File: config.mk
export PLATFORM = ihp-sg13g2
export DESIGN_NAME = truth_table_extractor_flat
export DESIGN_NICKNAME = d
export VERILOG_FILES = /design/src/rtl/truth_table_extractor_pkg.sv /design/src/rtl/truth_table_extractor_if.sv /design/src/rtl/truth_table_extractor_row_sampler.sv /design/src/rtl/truth_table_extractor.sv /design/src/flat_wrapper.sv
export SDC_FILE = /design/constraint.sdc
export NUM_CORES = 1
export LEC_CHECK = 0
export ABC_AREA = 1
export BUFFER_PORTS_ARGS = -buffer_cell sg13g2_buf_1
export CAP_MARGIN = 20
export CORE_AREA = 18 18 100 103
export CTS_BUF_LIST = sg13g2_buf_4 sg13g2_buf_8
export CTS_CLUSTER_DIAMETER = 100
export CTS_CLUSTER_SIZE = 8
export DETAILED_ROUTE_END_ITERATION = 16
export DIE_AREA = 0 0 118 121
export SYNTH_ARGS = -nofsm -noshare
export SYNTH_HDL_FRONTEND = slang
export SYNTH_SLANG_ARGS = --single-unit
File: constraint.sdc
create_clock -name clk -period 1.1 [get_ports clk]
set_clock_uncertainty 0.1 [all_clocks]
set_input_delay 0.055 -clock clk [delete_from_list [all_inputs] [get_ports clk]]
set_output_delay 0.055 -clock clk [all_outputs]
set_load 0.02 [all_outputs]
File: src/rtl/truth_table_extractor_pkg.sv
// Shared types and constants for the 3-input truth-table extractor.
// The row-to-bit mapping matches the hex naming used for the gate modules.
package tt_pkg;

  typedef enum logic [1:0] {
    IDLE   = 2'd0,
    SETTLE = 2'd1,
    SAMPLE = 2'd2,
    DONE   = 2'd3
  } tt_state_e;

  localparam int TT_ROWS   = 8;
  localparam int TT_CODE_W = 8;

  // Row 3'b000 lands in the MSB so the code reads like the gate name (e.g. 0x39).
  function automatic logic [2:0] tt_bit_of_row(input logic [2:0] row);
    return 3'(TT_ROWS - 1) - row;
  endfunction

endpackage

File: src/rtl/truth_table_extractor_if.sv
// Controller-side handshake plus gate-side drive/sense for the extractor.
// slave = the extractor, master = whoever requests sweeps and models the gate.
interface truth_table_extractor_if;
  logic       start;
  logic       busy;
  logic [2:0] dut_in;
  logic       dut_out;
  logic [7:0] code;
  logic       code_valid;
  logic       code_ready;
  logic       unstable;

  modport slave (
    input  start, dut_out, code_ready,
    output busy, dut_in, code, code_valid, unstable
  );

  modport master (
    output start, dut_out, code_ready,
    input  busy, dut_in, code, code_valid, unstable
  );
endinterface

File: src/rtl/truth_table_extractor_row_sampler.sv
// Per-row timing: counts the settle window, then samples dut_out on consecutive
// cycles and flags any sample that disagrees with the first one of the row.
module tt_row_sampler #(
  parameter int SETTLE_CYCLES  = 4,
  parameter int STABLE_SAMPLES = 2
) (
  input  logic clk,
  input  logic rst_n,
  input  logic settle_en,
  input  logic sample_en,
  input  logic dut_out,
  output logic settle_done,
  output logic sample_done,
  output logic sample_bit,
  output logic mismatch
);

  localparam int SETTLE_W = $clog2(SETTLE_CYCLES + 1);
  localparam int SAMPLE_W = $clog2(STABLE_SAMPLES + 1);

  logic [SETTLE_W-1:0] settle_cnt;
  logic [SAMPLE_W-1:0] sample_cnt;
  logic                first_q;

  assign settle_done = settle_en && (settle_cnt == SETTLE_W'(SETTLE_CYCLES - 1));
  assign sample_done = sample_en && (sample_cnt == SAMPLE_W'(STABLE_SAMPLES - 1));
  assign sample_bit  = dut_out;
  assign mismatch    = sample_en && (sample_cnt != '0) && (dut_out != first_q);

  // Counters idle at zero so every row starts its windows from a clean count.
  always_ff @(posedge clk or negedge rst_n) begin
    if (!rst_n) begin
      settle_cnt <= '0;
      sample_cnt <= '0;
      first_q    <= 1'b0;
    end else begin
      if (settle_en && !settle_done) settle_cnt <= settle_cnt + 1'b1;
      else                           settle_cnt <= '0;

      if (sample_en && !sample_done) sample_cnt <= sample_cnt + 1'b1;
      else                           sample_cnt <= '0;

      if (sample_en && (sample_cnt == '0)) first_q <= dut_out;
    end
  end

endmodule

File: src/rtl/truth_table_extractor.sv
// Sweeps all eight input rows of a 3-input gate and assembles its truth-table
// code; the result is held behind a valid/ready handshake.
module truth_table_extractor
  import tt_pkg::*;
#(
  parameter int SETTLE_CYCLES  = 4,
  parameter int STABLE_SAMPLES = 2
) (
  input logic                  clk,
  input logic                  rst_n,
  truth_table_extractor_if.slave bus
);

  tt_state_e              state, state_nxt;
  logic [2:0]             row;
  logic [2:0]             dut_in_q;
  logic [TT_CODE_W-1:0]   code_q;
  logic                   code_valid_q;
  logic                   busy_q;
  logic                   unstable_q;
  logic                   settle_en, sample_en;
  logic                   settle_done, sample_done, sample_bit, mismatch;
  logic                   handshake;

  assign settle_en = (state == SETTLE);
  assign sample_en = (state == SAMPLE);
  assign handshake = code_valid_q && bus.code_ready;

  tt_row_sampler #(
    .SETTLE_CYCLES (SETTLE_CYCLES),
    .STABLE_SAMPLES(STABLE_SAMPLES)
  ) u_sampler (
    .clk        (clk),
    .rst_n      (rst_n),
    .settle_en  (settle_en),
    .sample_en  (sample_en),
    .dut_out    (bus.dut_out),
    .settle_done(settle_done),
    .sample_done(sample_done),
    .sample_bit (sample_bit),
    .mismatch   (mismatch)
  );

  always_ff @(posedge clk or negedge rst_n) begin
    if (!rst_n) state <= IDLE;
    else        state <= state_nxt;
  end

  always_comb begin
    state_nxt = state;
    case (state)
      IDLE:    if (bus.start) state_nxt = SETTLE;
      SETTLE:  if (settle_done) state_nxt = SAMPLE;
      SAMPLE:  if (sample_done) state_nxt = (row == 3'(TT_ROWS - 1)) ? DONE : SETTLE;
      DONE:    if (handshake) state_nxt = IDLE;
      default: state_nxt = IDLE;
    endcase
  end

  // DONE spends one cycle committing before code_valid rises; busy drops with it.
  always_ff @(posedge clk or negedge rst_n) begin
    if (!rst_n) begin
      row          <= '0;
      dut_in_q     <= '0;
      code_q       <= '0;
      code_valid_q <= 1'b0;
      busy_q       <= 1'b0;
      unstable_q   <= 1'b0;
    end else begin
      case (state)
        IDLE: begin
          if (bus.start) begin
            row        <= '0;
            dut_in_q   <= '0;
            code_q     <= '0;
            unstable_q <= 1'b0;
            busy_q     <= 1'b1;
          end
        end
        SAMPLE: begin
          if (mismatch) unstable_q <= 1'b1;
          if (sample_done) begin
            code_q[tt_bit_of_row(row)] <= sample_bit;
            if (row == 3'(TT_ROWS - 1)) begin
              dut_in_q <= '0;
            end else begin
              row      <= row + 1'b1;
              dut_in_q <= row + 1'b1;
            end
          end
        end
        DONE: begin
          if (!code_valid_q) begin
            code_valid_q <= 1'b1;
            busy_q       <= 1'b0;
          end else if (bus.code_ready) begin
            code_valid_q <= 1'b0;
          end
        end
        default: ;
      endcase
    end
  end

  assign bus.dut_in     = dut_in_q;
  assign bus.code       = code_q;
  assign bus.code_valid = code_valid_q;
  assign bus.busy       = busy_q;
  assign bus.unstable   = unstable_q;

endmodule

File: src/flat_wrapper.sv
// flat-port wrapper written by rule: the top's interface ports become plain ports
module truth_table_extractor_flat import tt_pkg::*;
#(
  parameter int SETTLE_CYCLES  = 4,
  parameter int STABLE_SAMPLES = 2
)
  (clk, rst_n, bus_start, bus_dut_out, bus_code_ready, bus_busy, bus_dut_in, bus_code, bus_code_valid, bus_unstable);
  truth_table_extractor_if bus_i ();
  input logic clk;
  input logic rst_n;
  input wire logic [$bits(bus_i.start)-1:0] bus_start;
  input wire logic [$bits(bus_i.dut_out)-1:0] bus_dut_out;
  input wire logic [$bits(bus_i.code_ready)-1:0] bus_code_ready;
  output wire logic [$bits(bus_i.busy)-1:0] bus_busy;
  output wire logic [$bits(bus_i.dut_in)-1:0] bus_dut_in;
  output wire logic [$bits(bus_i.code)-1:0] bus_code;
  output wire logic [$bits(bus_i.code_valid)-1:0] bus_code_valid;
  output wire logic [$bits(bus_i.unstable)-1:0] bus_unstable;
  assign bus_i.start = bus_start;
  assign bus_i.dut_out = bus_dut_out;
  assign bus_i.code_ready = bus_code_ready;
  assign bus_busy = bus_i.busy;
  assign bus_dut_in = bus_i.dut_in;
  assign bus_code = bus_i.code;
  assign bus_code_valid = bus_i.code_valid;
  assign bus_unstable = bus_i.unstable;
  truth_table_extractor #(.SETTLE_CYCLES(SETTLE_CYCLES), .STABLE_SAMPLES(STABLE_SAMPLES)) u_core (.clk(clk), .rst_n(rst_n), .bus(bus_i));
endmodule
**Word level (Yosys, flattened, before mapping)**

Index checks and enable logic that the tools add are counted.

- Output and inout bits: 14
- Bits of input ports: 5
- Register bits: 25
- Word-level logic and storage cells: 80

- Add/sub/neg operators: 4
- Equality and inequality tests: 14
- Reductions and logical operators: 21
- Order comparisons: 2
- Mux-type cells: 29

Operators with widths:

| kind | number |
|---|---|
| $mux 3 | 6 |
| $mux 8 | 2 |
| $pmux 8 s2 | 1 |
| $mux 2 | 6 |
| $pmux 3 s2 | 2 |
| $logic_and 1x1->1 | 9 |
| $reduce_and 3->1 | 3 |
| $bwmux 8 | 1 |
| $ne 2x1->1 const B | 4 |
| $pmux 2 s4 | 1 |
| $reduce_and 4->1 | 2 |
| $mux 1 | 7 |
| $add 3x1->3 const B | 2 |
| $ne 2x2->1 const B | 3 |
| $reduce_bool 2->1 | 3 |
| $eq 2x1->1 const B | 2 |
| $eq 2x2->1 const B | 2 |
| $logic_not 2->1 | 2 |
| $lt 3x4->1 const B | 1 |
| $pmux 1 s2 | 2 |
| $demux 1 s3 | 1 |
| $eq 3x2->1 const B | 1 |
| $eq 3x3->1 const B | 1 |
| $ge 3x1->1 const B | 1 |
| 4 further kinds | 5 |

**Longest topological paths before layout**

Gate-level depths: netlist of run 1.

- Depth in word-level cells: 8
- Mapped depth: 9
- Mapped depth without buffers: 8

**Modules after synthesis**

A second synthesis of run 1 with hierarchy kept.

- Cell total of the unflattened synthesis: 161
- Area, all modules: 2366.0 µm²

By module, submodules not included:

| module | seq. area each (µm²) | area each (µm²) | cells each | instances |
|---|---|---|---|---|
| truth_table_extractor | 930.8 | 1885.2 | 133 | 1 |
| tt_row_sampler | 293.9 | 480.8 | 28 | 1 |

**Worst setup path before layout of run 1**

Ideal clock, no wire load.

- Path kind: reg2reg
- Start: reg u_core.state[0]
- End: reg u_core.state[1]
- Path buffers: 1
- Arrival: 0.714 ns
- Period minus slack after synthesis: 0.932 ns
- Required time: 0.882 ns
- Path slack: 0.168 ns
- Cell stages (with the launch flop): 10
- Setup time: 0.118 ns
- Cells stage by stage: dfrbpq_1 -> inv_4 -> buf_8 -> nor2_1 -> nand2_1 -> nand2_1 -> nor2_1 -> nand2_1 -> nand2_1 -> nand2_1

- Cells in the longest elaborated chain, start to end: 4
- Elaborated cells between the ends (all ways): 12
- Those cells by class: eq/ne (7); mux (1); reduce/logical (4)

Ends and longest elaborated chain:

| what | RTL line | text |
|---|---|---|
| from (decl) | truth_table_extractor.sv:14 | `tt_state_e state, state_nxt;` |
| from (signal assigned) | truth_table_extractor.sv:46 | `else state <= state_nxt;` |
| $eq 2x1->1 / $eq 2x2->1 (equally long branches) | truth_table_extractor.sv:25, truth_table_extractor.sv:51, truth_table_extractor.sv:26 |  |
| $logic_and 1x1->1 (on tied branches) | truth_table_extractor_row_sampler.sv:25, truth_table_extractor_row_sampler.sv:26 |  |
| $ne 2x1->1 (no line) | n/a |  |
| $reduce_and 4->1 (no line) | n/a |  |

Several ways; a longest one is shown, not always the timed one.
A chain may end at the register's enable or synchronous reset.

**Worst setup path after layout of run 1**

- Start: in bus_start
- End: reg u_core.code_q[7] (netlist: u_core.bus.code[7])

- Cells in the longest elaborated chain, start to end: 2

Ends and longest elaborated chain:

| what | RTL line | text |
|---|---|---|
| from (decl) | flat_wrapper.sv:11 | `input wire logic [$bits(bus_i.start)-1:0] bus_start;` |
| $ne 2x2->1 (no line) | n/a |  |
| $reduce_and 3->1 (no line) | n/a |  |
| to (signal, indexed assignment) | truth_table_extractor.sv:83 | `code_q[tt_bit_of_row(row)] <= sample_bit;` |
| to (decl) | truth_table_extractor.sv:17 | `logic [TT_CODE_W-1:0] code_q;` |

Every way passes these cells.

==> results of run 1 <==
## per-layer routing
| layer | share of wire | wire [um] | track usage |
|---|---|---|---|
| Metal5 | 0 | 0 | 0 |
| Metal3 | 0.43 | 1550 | 0.0576 |
| Metal4 | 0.0084 | 30 | 0 |
| Metal2 | 0.56 | 2010 | 0.101 |
## critical path, cell delays in order
cell and delay (ns):
dlygate4sd3_1 0.34, buf_1 0.08, nand2b_1 0.08, nor2b_2 0.16, buf_4 0.15, nand3_1 0.08, nand2_1 0.04, nand2_1 0.04
## cells in the final DEF, fill, tap and decap left out, types with 2 or more instances in the layout
| cell | n |
|---|---|
| dlygate4sd3_1 | 3 |
| o21ai_1 | 8 |
| a21oi_1 | 2 |
| dfrbpq_2 | 2 |
| inv_1 | 16 |
| nand3_1 | 16 |
| buf_1 | 31 |
| dfrbpq_1 | 23 |
| nor2_1 | 7 |
| nor2_2 | 2 |
| nand2_1 | 52 |
| nand2b_1 | 2 |
| buf_4 | 7 |
| nand3b_1 | 7 |
## where the power goes
group          total [mW]  switching, mW  internal [mW]
clock network       0.375          0.198          0.176
logic               0.128         0.0775         0.0507
registers            1.22        0.00930           1.21
total                1.73          0.285           1.44
## registers in the layout, summed over array words and instances, names as in the netlist
register                     cells
u_core.bus.dut_in                3
u_core.bus.unstable              1
u_core.bus.code                  8
u_core.bus.code_valid            1
u_core.u_sampler.settle_cnt      3
u_core.row                       3
u_core.u_sampler.first_q         1
u_core.bus.busy                  1
u_core.state                     2
u_core.u_sampler.sample_cnt      2
## through the flow
stage,hold slack (ns),cell area [sq um]
after detailed placement,0.162,2420
after global routing,0.0754,2600
after CTS,0.0651,2560
final,0.0621,2600
after global placement,0.157,2420
after floorplan,0.0520,2270
## cell families after synthesis
| logic type | count (synthesis) | synth area share |
|---|---|---|
| compound gates | 12 | 0.0519 |
| xor+xnor | 1 | 0.00638 |
| buf+inv | 19 | 0.0702 |
| flops | 25 | 0.539 |
| simple gates | 91 | 0.333 |
## what timing repair did
| action | in CTS | in global routing |
|---|---|---|
| resized for setup | 0 | 5 |
| endpoints found under the setup margin | 0 | 11 |
| hold buffers | 3 | 0 |
| setup buffers | 0 | 3 |
| hold endpoints to repair | 3 | 0 |
## path summary, 6_finish.rpt
kind                                                   to                           start  slack, ns
max in group asynchronous              u_core.bus.code[7]                           rst_n       0.53
setup / recovery                       u_core.bus.code[7]                       bus_start       0.06
hold / removal                            u_core.state[0]                           rst_n       0.06
min in group clk           u_core.u_sampler.settle_cnt[0]  u_core.u_sampler.settle_cnt[0]       0.18
hold reg to reg            u_core.u_sampler.settle_cnt[0]  u_core.u_sampler.settle_cnt[0]       0.18
setup reg to reg                       u_core.bus.code[1]                 u_core.state[0]       0.09
## final cells by class
cell class | instances | area, sq um | share of cell area
clock buffer | 5 | 72.6 | 0.0279
clock inverter | 3 | 16.3 | 0.00628
inverter | 15 | 88.9 | 0.0342
multi-input combinational | 104 | 893 | 0.343
sequential | 25 | 1230 | 0.472
timing repair buffer | 36 | 303 | 0.116
==> metrics.txt, run 1 <==
clock sink total 25; largest cells by area after synthesis dfrbpq_1 54%, nand2_1 17%, nand3_1 6.4%; Least-Margin Pin Slew 0.232 ns; Mapped Area 0.00227 sq mm; first-pass GRT wire length 5910 um; top-count cell post-synth nand2_1; vias in the first global route 1036; Tot Pwr 1.73 mW; CTS clock-pin slew for the worst setup and hold paths 0.05 ns; Setup Total Neg Slack 0 ns; CTS Root Cell buf_4; vias 961; relative slew slack 0.908; fin crit period 1.04 ns; Routed Antenna Nets 0; Reg2Reg Depth 7; Worst Hold Class primary input to asynchronous set/reset pin; DR vias/cell 5.11; # diodes 0; Final period util 0.946; I/O Buffers 18; max-slew violations 0; grt ovf 0; crit start category primary input; CTS Buffer Depth 2; synthesis-stage register bit count 25; post-synth top area share 0.539; area grow syn2layout 14.4%; post-synthesis net count 153; num rows 22; # DRC 0; worst-path fanout max 8; Final Hold Viols 0; worst path required time 1.08 ns; Initial Util 0.335; # IOs 19; chip width 118 um; Final setup viols 0; RSZ-0062 raised after global routing yes; GRT Util Overall 0.0382; fmax 0.961 GHz; fillcell total 448; DIE HEIGHT 121 um; Cell Pwr Density 664 mW/mm^2; crit path kind primary input to flop; Syn. warnings 1; max-fanout violation count 0; dominant synthesized flop cell dfrbpq_1; Yosys cell types 23; DIE AREA 0.0143 sq mm; gp weighted congestion 0.457; largest net degree at the start of global routing 9; CTS tree built; synth cell count leaders 52 x nand2_1, 25 x dfrbpq_1, 16 x nand3_1, 13 x inv_1; Core Region 0.00679 sq mm; Leakage 268 nW; antenna violations before repair 0; Max Cap Violations 0; Seq/Total Area, Yosys 0.539; Cells after DPL 174; detailed-placement wirelength estimate 2830 um; Post-Place Setup Slack 0.0510 ns; DRT Pass-1 Iters 3; synthesized area per cell 15.4 sq um; maximum vdd drop 4620 uV; Num CTS Buffers 5; Well Taps 0; Final Util 0.383; initial DRC count 35; Worst-Skew Late Latency 0.20 ns; post-DR wirelength/cell 19.1 um; status finished clean; Final Net Count 192; Post-Layout Cell Count 188; CTS H-tree depth 2; CP Capture Type flop; area leader, netlist dfrbpq_1; Critical Path AT 1.02 ns; Post-Synthesis Cells 148; setup slack after layout 0.0597 ns; share of layout cells above drive strength 1 0.0904; Total Wirelength 3590 um
Power figures use the tool's default switching activity.
==> run 2, diff against run 1 <==
--- a/config.mk
+++ b/config.mk
@@ -8,12 +8,15 @@
 export ABC_AREA = 1
 export BUFFER_PORTS_ARGS = -buffer_cell sg13g2_buf_1
 export CAP_MARGIN = 20
+export CELL_PAD_IN_SITES_DETAIL_PLACEMENT = 1
+export CELL_PAD_IN_SITES_GLOBAL_PLACEMENT = 1
 export CORE_AREA = 18 18 100 103
 export CTS_BUF_LIST = sg13g2_buf_4 sg13g2_buf_8
 export CTS_CLUSTER_DIAMETER = 100
 export CTS_CLUSTER_SIZE = 8
 export DETAILED_ROUTE_END_ITERATION = 16
 export DIE_AREA = 0 0 118 121
+export PLACE_DENSITY_LB_ADDON = 0.1
 export SYNTH_ARGS = -nofsm -noshare
 export SYNTH_HDL_FRONTEND = slang
 export SYNTH_SLANG_ARGS = --single-unit
==> run 2 against run 1 <==
Wire length is 15% higher. Fmax is 2.3% lower. Final area is 1.3% higher.
==> metrics.txt, run 2 (synthesized netlist as in run 1, its figures left out) <==
gp weighted congestion 0.464 (+1.5%); status finished clean; Final setup viols 0 (unchanged); Max Cap Violations 0 (unchanged); share of layout cells above drive strength 1 0.0947 (+0.00431); Least-Margin Pin Slew 0.214 ns (-0.0176 ns); vias 1022 (+6.3%); Metal4 Wirelength 33 um (+10%); Final Net Count 194 (+1.0%); # diodes 0 (unchanged); Multi-input gate area 889 sq um (-0.41%); Critical Path AT 1.05 ns (+0.03 ns); maximum vdd drop 4310 uV (-6.7%); vias in the first global route 1132 (+9.3%); Core Region 0.00679 sq mm (unchanged); Slowest Stage Delay on Critical Path 0.34 ns (about the same); Metal3 routed WL 1820 um (+17%); CTS Root Cell buf_4; post-DR wirelength/cell 21.7 um (+14%); FF-to-FF End u_core.bus.code[7]; Final Hold Viols 0 (unchanged); most frequent cells in the layout 52 x nand2_1, 31 x buf_1, 23 x dfrbpq_1, 16 x inv_1, 16 x nand3_1; fmax 0.939 GHz (-2.3%); DIE AREA 0.0143 sq mm (unchanged); max-slew violations 0 (unchanged); DIE HEIGHT 121 um (unchanged); CP Capture Type flop; chip width 118 um (unchanged); storage element area 0.00123 sq mm (unchanged); Num CTS Buffers 5 (unchanged); Well Taps 0 (unchanged); Cell Pwr Density 662 mW/mm^2 (-0.32%); fillcell total 503 (+12%); CTS clock-pin slew for the worst setup and hold paths 0.05 ns (about the same); CP endpoint u_core.bus.code[7]; largest net degree at the start of global routing 9 (unchanged); Initial Util 0.335 (unchanged); fin crit period 1.06 ns (+0.0244 ns); initial DRC count 50 (+43%); antenna violations before repair 0 (unchanged); area grow syn2layout 15.9%; I/O Buffers 18 (unchanged); worst path required time 1.08 ns (about the same); crit path kind primary input to flop; DRT Pass-1 Iters 3 (unchanged); # IOs 19 (unchanged); Leakage 253 nW (-5.7%); DR vias/cell 5.38 (+5.2%); most common cell after layout, fill and taps aside nand2_1; RSZ-0062 raised after global routing yes; CTS tree built; Total Wirelength 4120 um (+15%); CTS H-tree depth 2 (unchanged); Reg2Reg Depth 7 (unchanged); relative slew slack 0.915 (+0.00702); # DRC 0 (unchanged); Tot Pwr 1.74 mW (+0.93%); Hold Slack 0.0974 ns (+0.0353 ns); clock sink total 25 (unchanged); Crit. Startpoint bus_start; number of flip-flops in the largest register 8 (unchanged); crit start category primary input; Cell Chain, Critical Path dlygate4sd3_1, buf_1, nand2b_1, nor2b_2, buf_4, nand3_1, nand2_1, nand2_1; max-fanout violation count 0 (unchanged); Final period util 0.968 (+0.0222); num rows 22 (unchanged); r2r startpoint u_core.state[0]; Worst-Skew Late Latency 0.20 ns (about the same); most frequent CP cell nand2_1; worst-path fanout max 8 (unchanged); detailed-placement wirelength estimate 3200 um (+13%); grt ovf 0 (unchanged); GRT Util Overall 0.0433 (+0.00518); R2R setup slack 0.06 ns (-0.03 ns); Routed Antenna Nets 0 (unchanged); routed length on Metal2 2270 um (+13%); first-pass GRT wire length 6830 um (+15%); Worst Hold Class primary input to asynchronous set/reset pin; CP max-delay cell dlygate4sd3_1; CTS Buffer Depth 2 (unchanged)
==> run 2: cell count changes in the layout (fill, tap and decap cells not counted) <==
cell / delta
inv_2: -1
inv_4: +1
buf_2: +1
nor2_1: +1
nor2_2: -1
buf_8: +1
==> run 2: stage by stage <==
stage,cells,setup slack [ns],TNS (ns),util,area (sq um)
after floorplan,148,0.168,0,-,2270
after global placement,174,0.0000126,0,0.361,2450
after detailed placement,174,-0.0413,-0.218,0.361,2450
after CTS,187,0.00487,0,0.383,2600
after global routing,190,-0.0375,-0.174,0.388,2630
final,190,0.0353,0,0.388,2630
==> run 2: final cells by class <==
class,count,area share
inverters,15,0.0351
flip-flops and latches,25,0.466
repair buffers,38,0.127
clock buffers,5,0.0275
multi-input cells,104,0.337
clock inverters,3,0.00620
==> run 2: timing repair <==
| item | CTS | global route |
|---|---|---|
| endpoints found under the hold margin | 3 | 0 |
| hold buffers | 3 | 0 |
| endpoints found under the setup margin | 11 | 14 |
| gates resized for setup | 1 | 3 |
| setup buffers | 2 | 5 |
| pin swaps | 0 | 1 |
==> run 2: worst max-delay path: cells and delay by family <==
| kind | cells | cell delay [ns] |
|---|---|---|
| AND/OR/NAND/NOR | 5 | 0.43 |
| buffers and inverters | 3 | 0.56 |
==> run 2: worst min-delay path by stage <==
stage | cells past startpoint | from | end | slack [ns]
after floorplan | 0 | rst_n | u_core.bus.busy | 0.05
after global placement | 1 | u_core.u_sampler.settle_cnt[0] | u_core.u_sampler.settle_cnt[0] | 0.16
after detailed placement | 3 | bus_start | u_core.bus.busy | 0.16
after CTS | 1 | rst_n | u_core.u_sampler.settle_cnt[1] | 0.11
after global routing | 1 | rst_n | u_core.u_sampler.settle_cnt[1] | 0.12
final | 1 | rst_n | u_core.u_sampler.settle_cnt[1] | 0.1
==> run 2: report_power, final <==
part | internal [mW] | switching [mW]
Clock | 0.176 | 0.206
Combinational | 0.0545 | 0.0819
Sequential | 1.21 | 0.00997
==> run 2: per-layer routing <==
metal,share of wire,GRT usage,vias to the layer above
Metal1,-,-,570
Metal2,0.55,0.107,445
Metal3,0.44,0.0716,7
Metal4,0.0080,0,0
Metal5,0,0,-
==> run 3, diff against run 2 <==
==> constraint.sdc (replaced) <==
create_clock -name clk -period 1.1 [get_ports clk]
set_clock_uncertainty 0.1 [all_clocks]
set_input_delay 0.22 -clock clk [delete_from_list [all_inputs] [get_ports clk]]
set_output_delay 0.22 -clock clk [all_outputs]
set_load 0.02 [all_outputs]
==> run 3 against run 2 <==
Wire length shrank 2.5%. Hold slack gained 0.023 ns. Setup slack gained 0.057 ns. Critical path type is now flop to flop. Clock power shrank 1%. Clock-buffer cell count is the same. Cell count shrank 0.53%. Register-to-register slack gained 0.03 ns. Fmax grew 5.7%. Combinational power is essentially flat. Final area shrank 0.48%.
==> metrics.txt, run 3 (synthesized netlist as in run 1, its figures left out) <==
CP max-delay cell dfrbpq_2; Initial Util 0.335 (unchanged); cts hold-fix bufs 0 (-3); relative slew slack 0.913 (-0.00166); GRT Util Overall 0.0441 (+0.000803); DIE HEIGHT 121 um (unchanged); Routed Antenna Nets 0 (unchanged); CTS clock-pin slew for the worst setup and hold paths 0.05 ns (about the same); Worst Hold Class primary input to flop; Cells after DPL 177 (+1.7%); post-DR wirelength/cell 21.2 um (-2.0%); num rows 22 (unchanged); Hold Slack 0.120 ns (+0.0229 ns); DIE AREA 0.0143 sq mm (unchanged); detailed-placement wirelength estimate 3250 um (+1.6%); most frequent cells in the layout 49 x nand2_1, 32 x buf_1, 23 x dfrbpq_1, 16 x inv_1, 16 x nand3_1; Total Wirelength 4010 um (-2.5%); Final setup viols 0 (unchanged); r2r startpoint u_core.state[0]; max-slew violations 0 (unchanged); Least-Margin Pin Slew 0.218 ns (+0.00416 ns); CTS H-tree depth 2 (unchanged); number of flip-flops in the largest register 8 (unchanged); Well Taps 0 (unchanged); crit path kind flop to flop; # DRC 0 (unchanged); Leakage 254 nW (+0.36%); vias in the first global route 1202 (+6.2%); gp weighted congestion 0.463 (-0.34%); fmax 0.993 GHz (+5.7%); maximum vdd drop 3570 uV (-17%); Worst Min Path Start bus_start; chip width 118 um (unchanged); CTS Buffer Depth 2 (unchanged); Slowest Stage Delay on Critical Path 0.22 ns (-0.12 ns); clock sink total 25 (unchanged); Final Cell Area 0.00262 sq mm (-0.48%); most common cell after layout, fill and taps aside nand2_1; placed cell area 0.00245 sq mm (about the same); Post-Place Setup Slack -0.0330 ns (+0.00828 ns); # diodes 0 (unchanged); I/O Buffers 18 (unchanged); crit start category flop; Core Region 0.00679 sq mm (unchanged); worst-path fanout max 7 (-1); setup slack after layout 0.0928 ns (+0.0575 ns); Post-Layout Cell Count 189 (-0.53%); vias 1035 (+1.3%); DR vias/cell 5.48 (+1.8%); fillcell total 500 (-0.60%); Cell Pwr Density 663 mW/mm^2 (+0.17%); Worst-Skew Late Latency 0.20 ns (about the same); status finished clean; largest net degree at the start of global routing 9 (unchanged); fin crit period 1.01 ns (-0.0575 ns); Critical Path AT 0.99 ns (-0.06 ns); antenna violations before repair 0 (unchanged); Max Cap Violations 0 (unchanged); CTS Root Cell buf_4; Crit. Startpoint u_core.state[0]; Final period util 0.916 (-0.0522); CTS tree built; first-pass GRT wire length 6900 um (+1.1%); Final Hold Viols 0 (unchanged); Num CTS Buffers 5 (unchanged); grt ovf 0 (unchanged); Final Util 0.386 (-0.00187); RSZ-0062 raised after global routing no; most frequent CP cell buf_1; worst path required time 1.08 ns (about the same); Cell Chain, Critical Path inv_4, nand2_2, a21oi_2, nor2b_2, buf_8, buf_1, buf_1, nand3b_1, nand2_1; max-fanout violation count 0 (unchanged); share of layout cells above drive strength 1 0.116 (+0.0217); DRT Pass-1 Iters 3 (unchanged); CP Capture Type flop; initial DRC count 27 (-46%); Final Net Count 193 (-0.52%); area grow syn2layout 15.3%; # IOs 19 (unchanged)
## run 3: cell count changes in the layout (fill, tap and decap cells not counted)
cell	change
dlygate4sd3_1	-3
nand2_2	+3
buf_2	+1
buf_4	-1
buf_1	+1
buf_8	+1
nand2_1	-3
## run 3: path summary, 6_finish.rpt
path | end | slack [ns] | cells past startpoint
setup / recovery | u_core.bus.code[7] | 0.09 | 9
hold / removal | u_core.bus.busy | 0.12 | 3
setup reg to reg | u_core.bus.code[7] | 0.09 | 9
hold reg to reg | u_core.u_sampler.settle_cnt[0] | 0.18 | 1
max in group asynchronous | u_core.bus.code_valid | 0.46 | 2
min in group asynchronous | u_core.u_sampler.settle_cnt[1] | 0.23 | 1
## run 3: what timing repair did
| item | CTS | global route |
|---|---|---|
| setup buffers | 1 | 3 |
| gates resized for setup | 1 | 7 |
| setup endpoints to repair | 6 | 15 |
## run 3: layer usage
| metal | part of all wire | GRT usage | wire length [um] |
|---|---|---|---|
| Metal5 | 0 | 0 | 0 |
| Metal4 | 0.0070 | 0 | 28 |
| Metal3 | 0.47 | 0.0759 | 1870 |
| Metal2 | 0.53 | 0.104 | 2110 |
## run 3: critical path: cells and delay by family (launching register included)
kind	cells	cell delay [ns]
buffers and inverters	4	0.27
AND/OR/NAND/NOR	4	0.25
flip-flops	1	0.22
AO/OA/AOI/OAI	1	0.05
## run 3: stage by stage
stage          total power, mW  setup TNS [ns]
6_report                  1.74               0
5_1_grt                   1.82               0
4_1_cts                   1.76               0
3_5_place_dp              1.36          -0.146
3_3_place_gp              1.36         -0.0555
2_1_floorplan             1.32               0
## run 3: power by group
group | total (mW) | switching (mW) | internal (mW)
Clock | 0.377 | 0.201 | 0.176
Sequential | 1.22 | 0.00908 | 1.21
Combinational | 0.137 | 0.0820 | 0.0547
## run 3: cell type report
type / count / area, sq um / area share
sequential: 25 / 1230 / 0.469
multi-input combinational: 104 / 900 / 0.343
timing repair buffer: 37 / 312 / 0.119
inverter: 15 / 92.5 / 0.0353
clock buffer: 5 / 72.6 / 0.0277
clock inverter: 3 / 16.3 / 0.00623
